==> src/rtl/config_latch_sequencer_if.sv <==
// Peripheral register bus write port feeding the configuration latch sequencer.
interface config_latch_sequencer_if;
    logic        write_req;
    logic [5:0]  address;
    logic [31:0] data_in;

    modport master (output write_req, output address, output data_in);
    modport slave  (input  write_req, input  address, input  data_in);
endinterface

==> src/rtl/config_latch_sequencer.sv <==
// Assembles a multi-word configuration value from bus writes and strobes a bank of
// latches with registered one-hot enables, either all of them (high to low) or one by index.
module config_latch_sequencer #(
    parameter int          NUM_REGS   = 8,
    parameter int          CFG_WORDS  = 2,
    parameter int          EN_CYCLES  = 1,
    parameter int          GAP_CYCLES = 1,
    parameter logic [5:0]  BASE_ADDR  = 6'h08,
    parameter logic [5:0]  CMD_ADDR   = 6'h04
) (
    input  logic                      clk,
    input  logic                      rst_n,
    config_latch_sequencer_if.slave   bus,
    output logic [32*CFG_WORDS-1:0]   config_data,
    output logic [NUM_REGS-1:0]       latch_en,
    output logic                      busy,
    output logic                      done,
    output logic                      error
);
    localparam int IDX_W  = (NUM_REGS  > 1) ? $clog2(NUM_REGS)  : 1;
    localparam int WSEL_W = (CFG_WORDS > 1) ? $clog2(CFG_WORDS) : 1;
    localparam logic [WSEL_W-1:0] LAST_WORD = WSEL_W'(CFG_WORDS - 1);
    localparam logic [3:0] EN_LOAD  = 4'(EN_CYCLES - 1);
    localparam logic [3:0] GAP_LOAD = 4'(GAP_CYCLES - 1);

    typedef enum logic [1:0] {IDLE, PULSE, GAP} state_t;

    state_t             state;
    logic [IDX_W-1:0]   index;
    logic [3:0]         cnt;
    logic               single_mode;
    logic               word_hit;
    logic [WSEL_W-1:0]  word_sel;
    logic               cmd_hit;
    logic               cmd_valid;

    function automatic logic [NUM_REGS-1:0] onehot(input logic [IDX_W-1:0] i);
        logic [NUM_REGS-1:0] r;
        r = '0;
        for (int b = 0; b < NUM_REGS; b++) begin
            r[b] = (int'(i) == b);
        end
        return r;
    endfunction

    // Word k of the configuration value lives at BASE_ADDR + 4*k.
    always_comb begin
        word_hit = 1'b0;
        word_sel = '0;
        for (int k = 0; k < CFG_WORDS; k++) begin
            if (bus.address == 6'(int'(BASE_ADDR) + 4 * k)) begin
                word_hit = 1'b1;
                word_sel = WSEL_W'(k);
            end
        end
    end

    assign cmd_hit   = (bus.address == CMD_ADDR);
    assign cmd_valid = ({1'b0, bus.data_in[4:0]} < 6'(NUM_REGS));

    always_ff @(posedge clk or negedge rst_n) begin
        if (!rst_n) begin
            state       <= IDLE;
            index       <= '0;
            cnt         <= '0;
            single_mode <= 1'b0;
            config_data <= '0;
            latch_en    <= '0;
            busy        <= 1'b0;
            done        <= 1'b0;
            error       <= 1'b0;
        end else begin
            done  <= 1'b0;
            error <= 1'b0;
            case (state)
                IDLE: begin
                    if (bus.write_req && word_hit) begin
                        config_data[32*word_sel +: 32] <= bus.data_in;
                        if (word_sel == LAST_WORD) begin
                            state       <= PULSE;
                            busy        <= 1'b1;
                            cnt         <= EN_LOAD;
                            single_mode <= 1'b0;
                            index       <= IDX_W'(NUM_REGS - 1);
                            latch_en    <= onehot(IDX_W'(NUM_REGS - 1));
                        end
                    end else if (bus.write_req && cmd_hit) begin
                        if (cmd_valid) begin
                            state       <= PULSE;
                            busy        <= 1'b1;
                            cnt         <= EN_LOAD;
                            single_mode <= 1'b1;
                            index       <= bus.data_in[IDX_W-1:0];
                            latch_en    <= onehot(bus.data_in[IDX_W-1:0]);
                        end else begin
                            error <= 1'b1;
                        end
                    end
                end
                PULSE: begin
                    if (bus.write_req && (word_hit || cmd_hit)) begin
                        error <= 1'b1;
                    end
                    if (cnt == 4'd0) begin
                        state    <= GAP;
                        cnt      <= GAP_LOAD;
                        latch_en <= '0;
                    end else begin
                        cnt <= cnt - 4'd1;
                    end
                end
                GAP: begin
                    if (bus.write_req && (word_hit || cmd_hit)) begin
                        error <= 1'b1;
                    end
                    // Full loads walk the index down to 0 and stop there; no wrap.
                    if (cnt == 4'd0) begin
                        if (single_mode || index == '0) begin
                            state <= IDLE;
                            busy  <= 1'b0;
                            done  <= 1'b1;
                        end else begin
                            state    <= PULSE;
                            cnt      <= EN_LOAD;
                            index    <= index - 1'b1;
                            latch_en <= onehot(index - 1'b1);
                        end
                    end else begin
                        cnt <= cnt - 4'd1;
                    end
                end
                default: begin
                    state    <= IDLE;
                    busy     <= 1'b0;
                    latch_en <= '0;
                end
            endcase
        end
    end
endmodule

==> src/flat_wrapper.sv <==
// flat-port wrapper written by rule: the top's interface ports become plain ports
module config_latch_sequencer_flat 
#(
    parameter int          NUM_REGS   = 8,
    parameter int          CFG_WORDS  = 2,
    parameter int          EN_CYCLES  = 1,
    parameter int          GAP_CYCLES = 1,
    parameter logic [5:0]  BASE_ADDR  = 6'h08,
    parameter logic [5:0]  CMD_ADDR   = 6'h04
)
  (clk, rst_n, config_data, latch_en, busy, done, error, bus_write_req, bus_address, bus_data_in);
  config_latch_sequencer_if bus_i ();
  input  logic clk;
  input  logic rst_n;
  output logic [32*CFG_WORDS-1:0] config_data;
  output logic [NUM_REGS-1:0] latch_en;
  output logic busy;
  output logic done;
  output logic error;
  input wire logic [$bits(bus_i.write_req)-1:0] bus_write_req;
  input wire logic [$bits(bus_i.address)-1:0] bus_address;
  input wire logic [$bits(bus_i.data_in)-1:0] bus_data_in;
  assign bus_i.write_req = bus_write_req;
  assign bus_i.address = bus_address;
  assign bus_i.data_in = bus_data_in;
  config_latch_sequencer #(.NUM_REGS(NUM_REGS), .CFG_WORDS(CFG_WORDS), .EN_CYCLES(EN_CYCLES), .GAP_CYCLES(GAP_CYCLES), .BASE_ADDR(BASE_ADDR), .CMD_ADDR(CMD_ADDR)) u_core (.clk(clk), .rst_n(rst_n), .bus(bus_i), .config_data(config_data), .latch_en(latch_en), .busy(busy), .done(done), .error(error));
endmodule
==> config.mk <==
export PLATFORM = asap7
export DESIGN_NAME = config_latch_sequencer_flat
export DESIGN_NICKNAME = d
export VERILOG_FILES = /design/src/rtl/config_latch_sequencer_if.sv /design/src/rtl/config_latch_sequencer.sv /design/src/flat_wrapper.sv
export SDC_FILE = /design/constraint.sdc
export NUM_CORES = 1
export LEC_CHECK = 0
export ABC_CLOCK_PERIOD_IN_PS = 960
export BUFFER_PORTS_ARGS = -buffer_cell BUFx2_ASAP7_75t_R
export CAP_MARGIN = 20
export CORE_UTILIZATION = 40
export CORNER = WC
export DETAILED_ROUTE_END_ITERATION = 8
export GPL_TIMING_DRIVEN = 0
export PLACE_DENSITY = 0.73
export SLEW_MARGIN = 20
export SYNTH_ARGS = -nofsm -noshare
export SYNTH_HDL_FRONTEND = slang
export SYNTH_SLANG_ARGS = --single-unit
==> constraint.sdc <==
# times in ps, capacitances in fF
create_clock -name clk -period 960 [get_ports clk]
set_input_delay 192 -clock clk [delete_from_list [all_inputs] [get_ports clk]]
set_output_delay 192 -clock clk [all_outputs]
set_load 5 [all_outputs]
* Word-level counts from Yosys, hierarchy flattened
Index checks and enable logic that the tools add are counted.
** Cells by class
- Shifts and indexed selects :: 2
- Reductions and logical operators :: 22
- Equal/unequal tests :: 28
- Mux-type cells :: 52
- Order comparisons :: 1
- Add/sub/neg operators :: 3
- Bitwise operators :: 1
** Operators by type and width (count)
- 64-bit bitwise mux :: 1
- 32-bit by 34-bit variable shift with 64-bit output, first input constant :: 1
- 32-bit by 34-bit variable part select with 64-bit output :: 1
- 8-bit 2-to-1 mux :: 7
- 6-bit negator with 34-bit output :: 1
- 4-bit 2-to-1 mux :: 7
- 3-bit equality test, second input constant :: 8
- 8-bit case mux with 3 select lines :: 1
- 1-bit 2-to-1 mux :: 19
- 3-bit 2-to-1 mux :: 6
- 6-bit AND reduction :: 3
- 3-bit by 2-bit equality test with 1-bit output, second input constant :: 4
- 6-bit by 4-bit equality test with 1-bit output, second input constant :: 2
- 2-bit 2-to-1 mux :: 6
- 4-bit case mux with 3 select lines :: 1
- 5-bit AND reduction :: 2
- 3-bit zero test :: 3
- 2-bit by 1-bit inequality test with 1-bit output, second input constant :: 4
- 3-bit by 1-bit equality test with 1-bit output, second input constant :: 2
- 6-bit by 3-bit equality test with 1-bit output, second input constant :: 1
- 3-bit by 1-bit inequality test with 1-bit output, second input constant :: 2
- 2-bit case mux with 3 select lines :: 1
- 3-bit case mux with 2 select lines :: 1
- 2-bit nonzero test :: 3
- 19 further kinds :: 22
** Word-level totals
- Logic and storage cells :: 118
- Output and inout bits :: 75
- Bits of input ports :: 41
- Bits in registers :: 85

* Logic depth before layout (Yosys ltp)
Gate-level depths: netlist (run 1).
- Word-level depth :: 7
- Mapped depth :: 7
- Depth with buffers taken out :: 5

* Worst setup path before layout (run 1)
No wires, ideal clock.
- Path kind :: input to register
- Start point :: in bus_address[1]
- End point :: reg u_core.busy
- Setup slack :: 420.3 ps
- Buffers on the path :: 1
- Required time :: 926.0 ps
- Arrival :: 505.7 ps
- Stages on the path :: 6
- Library setup time :: 34.0 ps
- Cells stage by stage :: OR4x1 > OR3x1 > OR3x2 > INVx3 > BUFx3 > OA21x2
** On the way
- Longest elaborated chain between the ends :: 6
- Elaborated cells on any way between the ends :: 14
- Classes of those cells :: eq/ne (6); mux (5); reduce/logical (3)
** Ends and longest elaborated chain
- from (decl) :: line flat_wrapper.sv:21 : input wire logic [$bits(bus_i.address)-1:0] bus_address;
- 6-bit by 4-bit equality test with 1-bit output :: line config_latch_sequencer.sv:51 : if (bus.address == 6'(int'(BASE_ADDR) + 4 * k)) begin
- 1-bit 2-to-1 mux (2 in series) :: line config_latch_sequencer.sv:51
- 1-bit logical AND :: line config_latch_sequencer.sv:77 : if (bus.write_req && word_hit) begin
- 3-bit by 2-bit inequality test with 1-bit output (no line) (tied with other cells)
- 6-bit AND reduction (no line) or 1-bit case mux with 3 select lines (tied branches)
- to (signal assigned) :: line config_latch_sequencer.sv:69 : busy <= 1'b0;
- to (signal assigned) :: line config_latch_sequencer.sv:81 : busy <= 1'b1;
- to (signal assigned) :: line config_latch_sequencer.sv:90 : busy <= 1'b1;
- to (decl) :: line config_latch_sequencer.sv:16 : output logic busy,
Several ways; a longest one is shown, not always the timed one.
A chain may end at the register's enable or synchronous reset.

* Worst setup path after layout (run 1)
Ends and elaborated chain as after synthesis.

==> flow_summary_export.csv, run 1 <==
group,metric,value,unit
global_routing,grt_usage,7.915,%
synth,avgSynthCellArea,0.1409,um2
global_routing,gr-total-overflow,0,
routing,vias_per_cell,6.110,
pwr,peakVddDrop,0.7224,mV
layout,final_cell_area,76.76,um2
setup_path,crit_required,1022,ps
setup_path,path_class,"input pin to register",
layout,syn2layout_area_growth,28.51,%
pwr,p_per_area,2624,mW/mm2
layout,nFillCells,766,
sta,relSlewSlack,69.02,%
clocking,postCtsSetupRepairBufs,0,
min_path,hp-class,"register to register",
global_routing,grt_max_degree,30,
setup_path,arrival,569,ps
layout,final_common_cell,"BUFx2",
sta,fin_skew,6.781,ps
placed_design,hpwl,1003,um
synth,ys_ff_latch,85,
setup_path,rrSetupSlack,498,ps
sta,setup_viol,0,
die,die_h,14.22,um
synth,synthCells,424,
setup_path,cp-end-kind,"register",
die,rows,44,
global_routing,grt_pass1_vias,4178,
synth,ys_types,31,
routing,post-route-drc-count,0,
setup_path,r2r_end,"u_core.index[1]",
synth,synth_warnings,1,
placed_design,portBuffers,115,
setup_path,cpPeakStageDelay,83,ps
layout,antenna-diode-count,0,
die,initial_core_util,41.38,%
clocking,clk_pin_slew,35,ps
setup_path,reg2reg_depth,7,
outcome,status,"finished clean",
clocking,cts_buffers,9,
routing,drt-initial-drc-count,56,
pwr,p_total,201.4,uW
min_path,hold_end,"u_core.single_mode",
clocking,cts.sinks,85,
clocking,cts_hold_buf,0,
sta,tightest_slew,99.13,ps
layout,drive_gt1_share,43.68,%
layout,utilization,53.18,%
flow_run,maxCapViolations,0,
layout,most-common-layout-cells,"129 x BUFx2, 92 x INVx1, 85 x DFFASRHQNx1, 85 x TIEHIx1, 66 x AND2x2",
routing,wl_per_cell,1.756,um
global_routing,grt_pass1_wl,2006,um
clocking,clk_path_buf_depth,2,
synth,ys_async_sr_fraction,100.0,%
sta,layout_worst_path_cycle_share,52.81,%
routing,via_count,4454,
routing,drtPass1Iterations,3,
min_path,whs_path_depth,1,
sta,min_period,507.0,ps
sta,rsz0062_at_grt,"no",
placed_design,placed_cell_area,75.04,um2
setup_path,path_cells,"BUFx2 -> OR4x1 -> OR3x1 -> OR3x2 -> INVx3 -> BUFx3 -> OA21x2",
die,io_pins,116,
setup_path,cpMaxStageDelayCell,"OR4x1",
clocking,ctsResizeCount,0,
synth,synth_flop_cell,"DFFASRHQNx1",
die,fp.dieArea,202.2,um2
die,core_area,144.3,um2
sta,tns,0,ps
layout,finalNetCount,677,
sta,hold_viol_final,0,
die,dieWidth,14.22,um
setup_path,crit_fanout,10,
setup_path,reg2reg_from,"u_core.state[0]",
setup_path,startpoint_type,"input pin",
min_path,min-delay-start,"u_core.single_mode",
placed_design,gp_congestion,0.5493,
clocking,htree_levels,3,
routing,postRouteAntennaNets,0,
sta,fmax,1.973,GHz
clocking,clkLatencyLatePin,94,ps
clocking,cts_tree,"done",
pwr,p_leak,885.4,nW
synth,syn_area,59.73,um2
routing,wl,1280,um
synth,yosysSeqAreaShare,53.94,%
clocking,clock-root-buffer,"BUFx4",
sta,drv_slew,0,
==> flip-flops by register name, indices dropped and copies added, names as in the netlist <==
signal / count
u_core.index: 3
u_core.busy: 1
u_core.config_data: 64
u_core.state: 2
u_core.single_mode: 1
u_core.done: 1
u_core.error: 1
u_core.cnt: 4
u_core.latch_en: 8
==> synth_stat cells (3+ instances only) <==
library cell   n  area (um2)
OAI21x1        5      0.5832
BUFx3          5      0.4374
BUFx6f         3      0.4374
INVx1         92       4.024
AO21x2        30       3.062
AO21x1        41       3.587
AND3x1        13       1.137
NAND2x1       13       1.137
BUFx2         12      0.8748
AO32x1         8      0.9331
OA211x2        4      0.4666
AOI21x1        4      0.4666
AND2x2        66       5.774
OR3x1          5      0.4374
DFFASRHQNx1   85       32.22
NOR2x1         4      0.3499
OA21x2        17       1.735
==> power by group <==
part	leakage [nW]	total, mW	internal (mW)	switching (mW)
Combinational	684	0.0725	0.0309	0.0410
Clock	29.0	0.0500	0.0232	0.0268
Sequential	172	0.0789	0.0726	0.00613
==> critical path, delay by kind of cell <==
kind	cells	cell delay (ps)
buffers and inverters	3	105
AOI/OAI and AO/OA	1	41
and+or+nand+nor	3	227
==> logic make-up (layout without fill, tap and decap cells) <==
group           Yosys count  after routing  synth area share, %
buf+inv                 113            246                9.788
compound gates          112            112                18.92
simple gates            110            110                16.48
flops                    85             85                53.94
xor+xnor                  3              3               0.8055
other cells               1             85              0.07322
==> how the worst max path moves through the flow <==
stage | to | cells after the start | from
after floorplan | u_core.busy | 6 | bus_address[1]
after global placement | u_core.busy | 7 | bus_address[1]
after detailed placement | u_core.busy | 7 | bus_address[1]
after CTS | u_core.busy | 7 | bus_address[1]
after global routing | u_core.busy | 7 | bus_address[1]
final | u_core.busy | 7 | bus_address[1]
==> through the flow <==
step | hold WS [ps] | instances | setup slack (ps)
2_1_floorplan | 79.51 | 508 | 420.3
3_5_place_dp | 84.37 | 713 | 359.2
5_1_grt | 87.02 | 729 | 451.7
4_1_cts | 83.80 | 729 | 458.0
3_3_place_gp | 83.33 | 711 | 362.0
6_report | 82.57 | 729 | 453.0
==> final cells by class <==
type,instances,area [um2],share of cell area [%]
inverters,93,4.097,5.337
flip-flops and latches,85,32.22,41.98
plain buffers,20,1.750,2.279
clock buffers,14,1.545,2.013
repair buffers,117,9.069,11.81
multi-input cells,225,21.62,28.17
clock inverters,2,0.1750,0.2279
well taps,88,2.566,3.343
tie cells,85,3.718,4.843
==> metal layers <==
| metal | routed length, um | global-route usage [%] | up-vias | share of wire [%] |
|---|---|---|---|---|
| M7 | 0 | 0 | - | 0 |
| M6 | 0 | 0 | 0 | 0 |
| M5 | 59 | 2.970 | 0 | 4.6 |
| M4 | 148 | 2.727 | 72 | 12 |
| M3 | 583 | 14.64 | 316 | 46 |
| M2 | 488 | 18.76 | 2400 | 38 |
| M1 | - | - | 1666 | - |
Power figures use the tool's default switching activity.
==> inputs of run 2 (changes only) <==
--- a/config.mk
+++ b/config.mk
@@ -5,14 +5,14 @@
 export SDC_FILE = /design/constraint.sdc
 export NUM_CORES = 1
 export LEC_CHECK = 0
-export ABC_CLOCK_PERIOD_IN_PS = 960
+export ABC_CLOCK_PERIOD_IN_PS = 460
 export BUFFER_PORTS_ARGS = -buffer_cell BUFx2_ASAP7_75t_R
 export CAP_MARGIN = 20
 export CORE_UTILIZATION = 40
 export CORNER = WC
 export DETAILED_ROUTE_END_ITERATION = 8
 export GPL_TIMING_DRIVEN = 0
-export PLACE_DENSITY = 0.73
+export PLACE_DENSITY = 0.75
 export SLEW_MARGIN = 20
 export SYNTH_ARGS = -nofsm -noshare
 export SYNTH_HDL_FRONTEND = slang
==> constraint.sdc (replaced) <==
# times in ps, capacitances in fF
create_clock -name clk -period 460 [get_ports clk]
set_input_delay 92 -clock clk [delete_from_list [all_inputs] [get_ports clk]]
set_output_delay 92 -clock clk [all_outputs]
set_load 5 [all_outputs]
==> run 2 against run 1 <==
Die area unchanged; final cell count increased by 0.41%; sequential share of layout area decreased by 0.22 points; setup slack got worse by 440 ps; routed wire length decreased by 0.31%; design area increased by 0.53%; critical endpoint is now u_core.index[1]; highest routed layer unchanged; clock skew decreased by 0.77 ps; core utilization increased by 0.28 points; non-clock buffer count increased by 3; combinational power increased by 110%; worst hold slack got worse by 61 ps; critical path type is now register to register.
==> flow_summary_export.csv, run 2 (synthesized netlist as in run 1, its figures left out) <==
group,metric,value,unit
pwr,p_total,426.1,uW
placed_design,place_inst,713,
clocking,clkLatencyLatePin,93,ps
sta,drv_slew,0,
setup_path,rrSetupSlack,8,ps
clocking,clk_pin_slew,37,ps
clocking,cts_tree,"done",
setup_path,r2r_end,"u_core.index[1]",
sta,relSlewSlack,69.48,%
layout,most-common-layout-cells,"129 x BUFx2, 92 x INVx1, 85 x DFFASRHQNx1, 85 x TIEHIx1, 66 x AND2x2",
setup_path,startpoint_type,"register",
routing,drtPass1Iterations,4,
layout,finalNetCount,680,
die,die_h,14.22,um
routing,wl,1276,um
die,dieWidth,14.22,um
layout,fin_cells,732,
pwr,power.switching,154.2,uW
pwr,peakVddDrop,1.416,mV
sta,min_period,451.6,ps
setup_path,reg2reg_depth,7,
setup_path,path_class,"register to register",
routing,post-route-drc-count,0,
setup_path,reg2reg_from,"u_core.state[0]",
layout,largest-register,"u_core.config_data",
layout,largest_reg_flops,64,
setup_path,crit_fanout,10,
routing,drt-initial-drc-count,92,
global_routing,grt_pass1_wl,2015,um
flow_run,maxCapViolations,0,
sta,fin_skew,6.013,ps
pwr,intPower,271.0,uW
setup_path,crit_required,524,ps
routing,vias_per_cell,5.945,
sta,tns,0,ps
layout,reg_top3,"u_core.config_data x64, u_core.latch_en x8, u_core.cnt x4",
min_path,hp-class,"input pin to asynchronous set/reset pin",
layout,antenna-diode-count,0,
outcome,status,"finished clean",
sta,fmax,2.215,GHz
layout,drive_gt1_share,44.10,%
sta,hold_viol_final,0,
clocking,cts.sinks,85,
global_routing,gr-total-overflow,0,
die,io_pins,116,
setup_path,arrival,516,ps
placed_design,portBuffers,115,
routing,via_count,4352,
die,core_area,144.3,um2
sta,holdWs,21.65,ps
clocking,htree_levels,3,
pwr,comb_power_share,35.4,%
pwr,p_leak,893.9,nW
sta,rsz0062_at_grt,"no",
routing,postRouteAntennaNets,0,
die,rows,44,
sta,setup_viol,0,
setup_path,cp-end-kind,"register",
clocking,clk_path_buf_depth,2,
pwr,p_clk_share,26.0,%
pwr,seq_power_share,38.5,%
global_routing,grt_max_degree,38,
global_routing,grt_usage,8.008,%
global_routing,grt_pass1_vias,4174,
layout,syn2layout_area_growth,29.19,%
routing,wl_per_cell,1.743,um
placed_design,hpwl,976.9,um
die,initial_core_util,41.38,%
clocking,cts_buffers,9,
placed_design,gp_congestion,0.5429,
sta,tightest_slew,97.65,ps
pwr,netSwitchingFraction,36.19,%
sta,layout_worst_path_cycle_share,98.16,%
layout,final_common_cell,"BUFx2",
clocking,clock-root-buffer,"BUFx4",
pwr,p_per_area,5521,mW/mm2
die,fp.dieArea,202.2,um2
## run 2: cell type report
| cell class | instances | area (um2) |
|---|---|---|
| Inverter | 93 | 4.097 |
| Tie cell | 85 | 3.718 |
| Buffer | 20 | 1.764 |
| Timing Repair Buffer | 120 | 9.287 |
| Sequential cell | 85 | 32.22 |
| Clock buffer | 14 | 1.720 |
| Clock inverter | 2 | 0.1604 |
| Fill cell | 771 | 67.17 |
| Multi-Input combinational cell | 225 | 21.64 |
| Tap cell | 88 | 2.566 |
## run 2: power by group through the flow
stage,clock network [mW],logic [mW],registers (mW)
2_1_floorplan,0,0.110,0.166
3_3_place_gp,0,0.148,0.168
3_5_place_dp,0,0.151,0.168
4_1_cts,0.113,0.152,0.164
5_1_grt,0.119,0.158,0.165
6_report,0.111,0.151,0.164
## run 2: timing repair
item | 4_1_cts | 5_1_grt
pin swaps | 0 | 0
hold endpoints to repair | 22 | 0
setup buffers | 1 | 1
gates cloned | 0 | 0
gates resized for setup | 1 | 1
setup endpoints to repair | 3 | 6
hold buffers | 1 | 0
## run 2: how the worst max path moves through the flow
stage                          from                endpoint  slack, ps  cells after the start
floorplan            bus_address[1]             u_core.busy         20                      6
global placement     bus_address[1]  u_core.config_data[32]        -40                      7
detailed placement   bus_address[1]  u_core.config_data[58]        -41                      7
CTS                   u_core.cnt[2]         u_core.index[2]          6                      6
global route        u_core.state[0]         u_core.index[1]        0.8                      7
finish              u_core.state[0]         u_core.index[1]          8                      7
## run 2: per-stage QoR
step	setup slack, ps	util, %	instance area (um2)
after floorplan	20.30	-	63.41
after global placement	-39.66	51.52	74.36
after detailed placement	-40.84	51.99	75.04
after CTS	6.219	53.40	77.08
after global routing	0.7732	53.46	77.17
final	8.446	53.46	77.17
## run 2: per-layer routing
| layer | up-vias | routed length (um) | track usage [%] |
|---|---|---|---|
| M1 | 1672 | - | - |
| M2 | 2323 | 485 | 18.31 |
| M3 | 282 | 572 | 15.13 |
| M4 | 75 | 159 | 3.148 |
| M5 | 0 | 58 | 2.886 |
| M6 | 0 | 0 | 0 |
| M7 | - | 0 | 0 |
## run 2: critical path, cell delays in order (launching register included)
cell,delay (ps)
DFFASRHQNx1,106
BUFx3,51
AND2x2,50
OA21x2,34
OR4x1,63
BUFx3,50
OA21x2,48
AOI21x1,19
==> inputs of run 3 (changes only) <==
--- a/config.mk
+++ b/config.mk
@@ -8,11 +8,12 @@
 export ABC_CLOCK_PERIOD_IN_PS = 460
 export BUFFER_PORTS_ARGS = -buffer_cell BUFx2_ASAP7_75t_R
 export CAP_MARGIN = 20
-export CORE_UTILIZATION = 40
+export CORE_UTILIZATION = 49
 export CORNER = WC
 export DETAILED_ROUTE_END_ITERATION = 8
 export GPL_TIMING_DRIVEN = 0
-export PLACE_DENSITY = 0.75
+export PLACE_DENSITY = 0.87
+export RECOVER_POWER = 100
 export SLEW_MARGIN = 20
 export SYNTH_ARGS = -nofsm -noshare
 export SYNTH_HDL_FRONTEND = slang
==> run 3 against run 2 <==
Maximum frequency is 1.6% higher; highest routed layer unchanged; largest cell class unchanged; critical path type unchanged; count of clock-buffer cells in the layout is 1 lower; clock skew is 1.3 ps higher.
==> flow_summary_export.csv, run 3 (synthesized netlist as in run 1, its figures left out) <==
group,metric,value,unit
layout,final_common_cell,"BUFx2",
sta,holdWs,10.33,ps
layout,nFillCells,611,
global_routing,grt_usage,9.426,%
routing,drtPass1Iterations,3,
layout,syn2layout_area_growth,28.19,%
setup_path,r2r_end,"u_core.index[0]",
global_routing,grt_pass1_vias,4476,
clocking,clk_pin_slew,38,ps
setup_path,arrival,508,ps
die,die_h,13.04,um
setup_path,path_class,"register to register",
die,initial_core_util,50.46,%
pwr,p_leak,881.5,nW
outcome,status,"finished clean",
global_routing,grt_max_degree,40,
sta,tightest_slew,254.4,ps
routing,via_count,4448,
routing,postRouteAntennaNets,0,
routing,drt-initial-drc-count,95,
global_routing,gr-total-overflow,0,
placed_design,portBuffers,115,
sta,setup_viol,0,
setup_path,startpoint_type,"register",
layout,antenna-diode-count,0,
setup_path,rrSetupSlack,16,ps
setup_path,reg2reg_depth,7,
layout,largest-register,"u_core.config_data",
routing,wl,1273,um
clocking,clkLatencyLatePin,93,ps
setup_path,startpoint,"u_core.state[0]",
global_routing,grt_pass1_wl,2049,um
clocking,clk_path_buf_depth,2,
layout,reg_top3,"u_core.config_data x64, u_core.latch_en x8, u_core.cnt x4",
clocking,htree_levels,3,
placed_design,placed_cell_area,75.07,um2
min_path,hp-class,"input pin to asynchronous set/reset pin",
die,io_pins,116,
sta,drv_slew,0,
setup_path,crit_fanout,10,
clocking,clock-root-buffer,"BUFx4",
flow_run,maxCapViolations,0,
routing,wl_per_cell,1.753,um
sta,fin_skew,7.326,ps
setup_path,cp-end-kind,"register",
layout,finalNetCount,682,
pwr,p_per_area,5611,mW/mm2
die,rows,40,
routing,vias_per_cell,6.127,
die,fp.dieArea,170.1,um2
sta,rsz0062_at_grt,"no",
clocking,cts.sinks,85,
clocking,cts_tree,"done",
sta,hold_viol_final,0,
routing,post-route-drc-count,0,
placed_design,hpwl,987.2,um
layout,final_cell_area,76.57,um2
layout,largest_reg_flops,64,
sta,layout_worst_path_cycle_share,96.62,%
sta,fmax,2.250,GHz
layout,most-common-layout-cells,"133 x BUFx2, 93 x INVx1, 85 x DFFASRHQNx1, 85 x TIEHIx1, 66 x AND2x2",
layout,drive_gt1_share,43.96,%
setup_path,crit_required,524,ps
clocking,cts_buffers,9,
sta,relSlewSlack,20.49,%
die,dieWidth,13.04,um
setup_path,reg2reg_from,"u_core.state[0]",
placed_design,gp_congestion,0.5382,
sta,min_period,444.5,ps
pwr,peakVddDrop,3.755,mV
die,core_area,118.4,um2
## run 3: area by class of cell
cell class | count | area (um2) | area share (%)
tie | 85 | 3.718 | 4.855
buffer | 20 | 1.720 | 2.247
timing repair buffer | 122 | 8.923 | 11.65
clock inverter | 3 | 0.2916 | 0.3808
multi-input combinational | 225 | 21.62 | 28.24
clock buffer | 13 | 1.677 | 2.190
inverter | 93 | 4.068 | 5.312
tap | 80 | 2.333 | 3.046
sequential | 85 | 32.22 | 42.08
## run 3: metal layers
layer	part of all wire, %	global-route usage, %	wire length, um	up-vias
M1	-	-	-	1676
M2	33	20.52	415	2335
M3	49	19.62	620	376
M4	15	3.452	187	61
M5	3.9	2.705	50	0
M6	0	0	0	0
M7	0	0	0	-
## run 3: critical path, stage by stage (launching register included)
cell and delay, ps:
DFFASRHQNx1 99, BUFx2 41, OA211x2 55, AO32x1 45, OR4x1 63, BUFx4f 46, OA21x2 45, AOI21x1 20
## run 3: worst max-delay path by stage
stage | to | slack (ps)
finish | u_core.index[0] | 16
CTS | u_core.index[0] | 6
global placement | u_core.config_data[62] | -36
floorplan | u_core.busy | 20
detailed placement | u_core.config_data[58] | -40
global route | u_core.index[0] | 0.6
## run 3: timing repair
action | 4_1_cts | 5_1_grt
cloned | 0 | 0
setup buffers | 2 | 1
hold endpoints to repair | 1 | 0
setup endpoints to repair | 2 | 3
hold buffers | 1 | 0
gates resized for setup | 0 | 3
## run 3: report_power, final
group / internal, mW / total (mW) / switching (mW)
sequential: 0.151 / 0.165 / 0.0130
combinational: 0.0636 / 0.150 / 0.0856
clock: 0.0563 / 0.115 / 0.0589
total: 0.271 / 0.430 / 0.158
## run 3: per-stage QoR
stage          instances  power, mW  worst slack [ps]  util, %  TNS [ps]
6_report             726     0.4296             15.54    64.68         0
3_5_place_dp         706     0.3194            -40.08    63.41     -1181
4_1_cts              725     0.4328             6.223    65.26         0
2_1_floorplan        508     0.2761             20.30        -         0
5_1_grt              726     0.4442            0.5512    64.68         0
3_3_place_gp         703     0.3153            -36.04    62.61     -1025
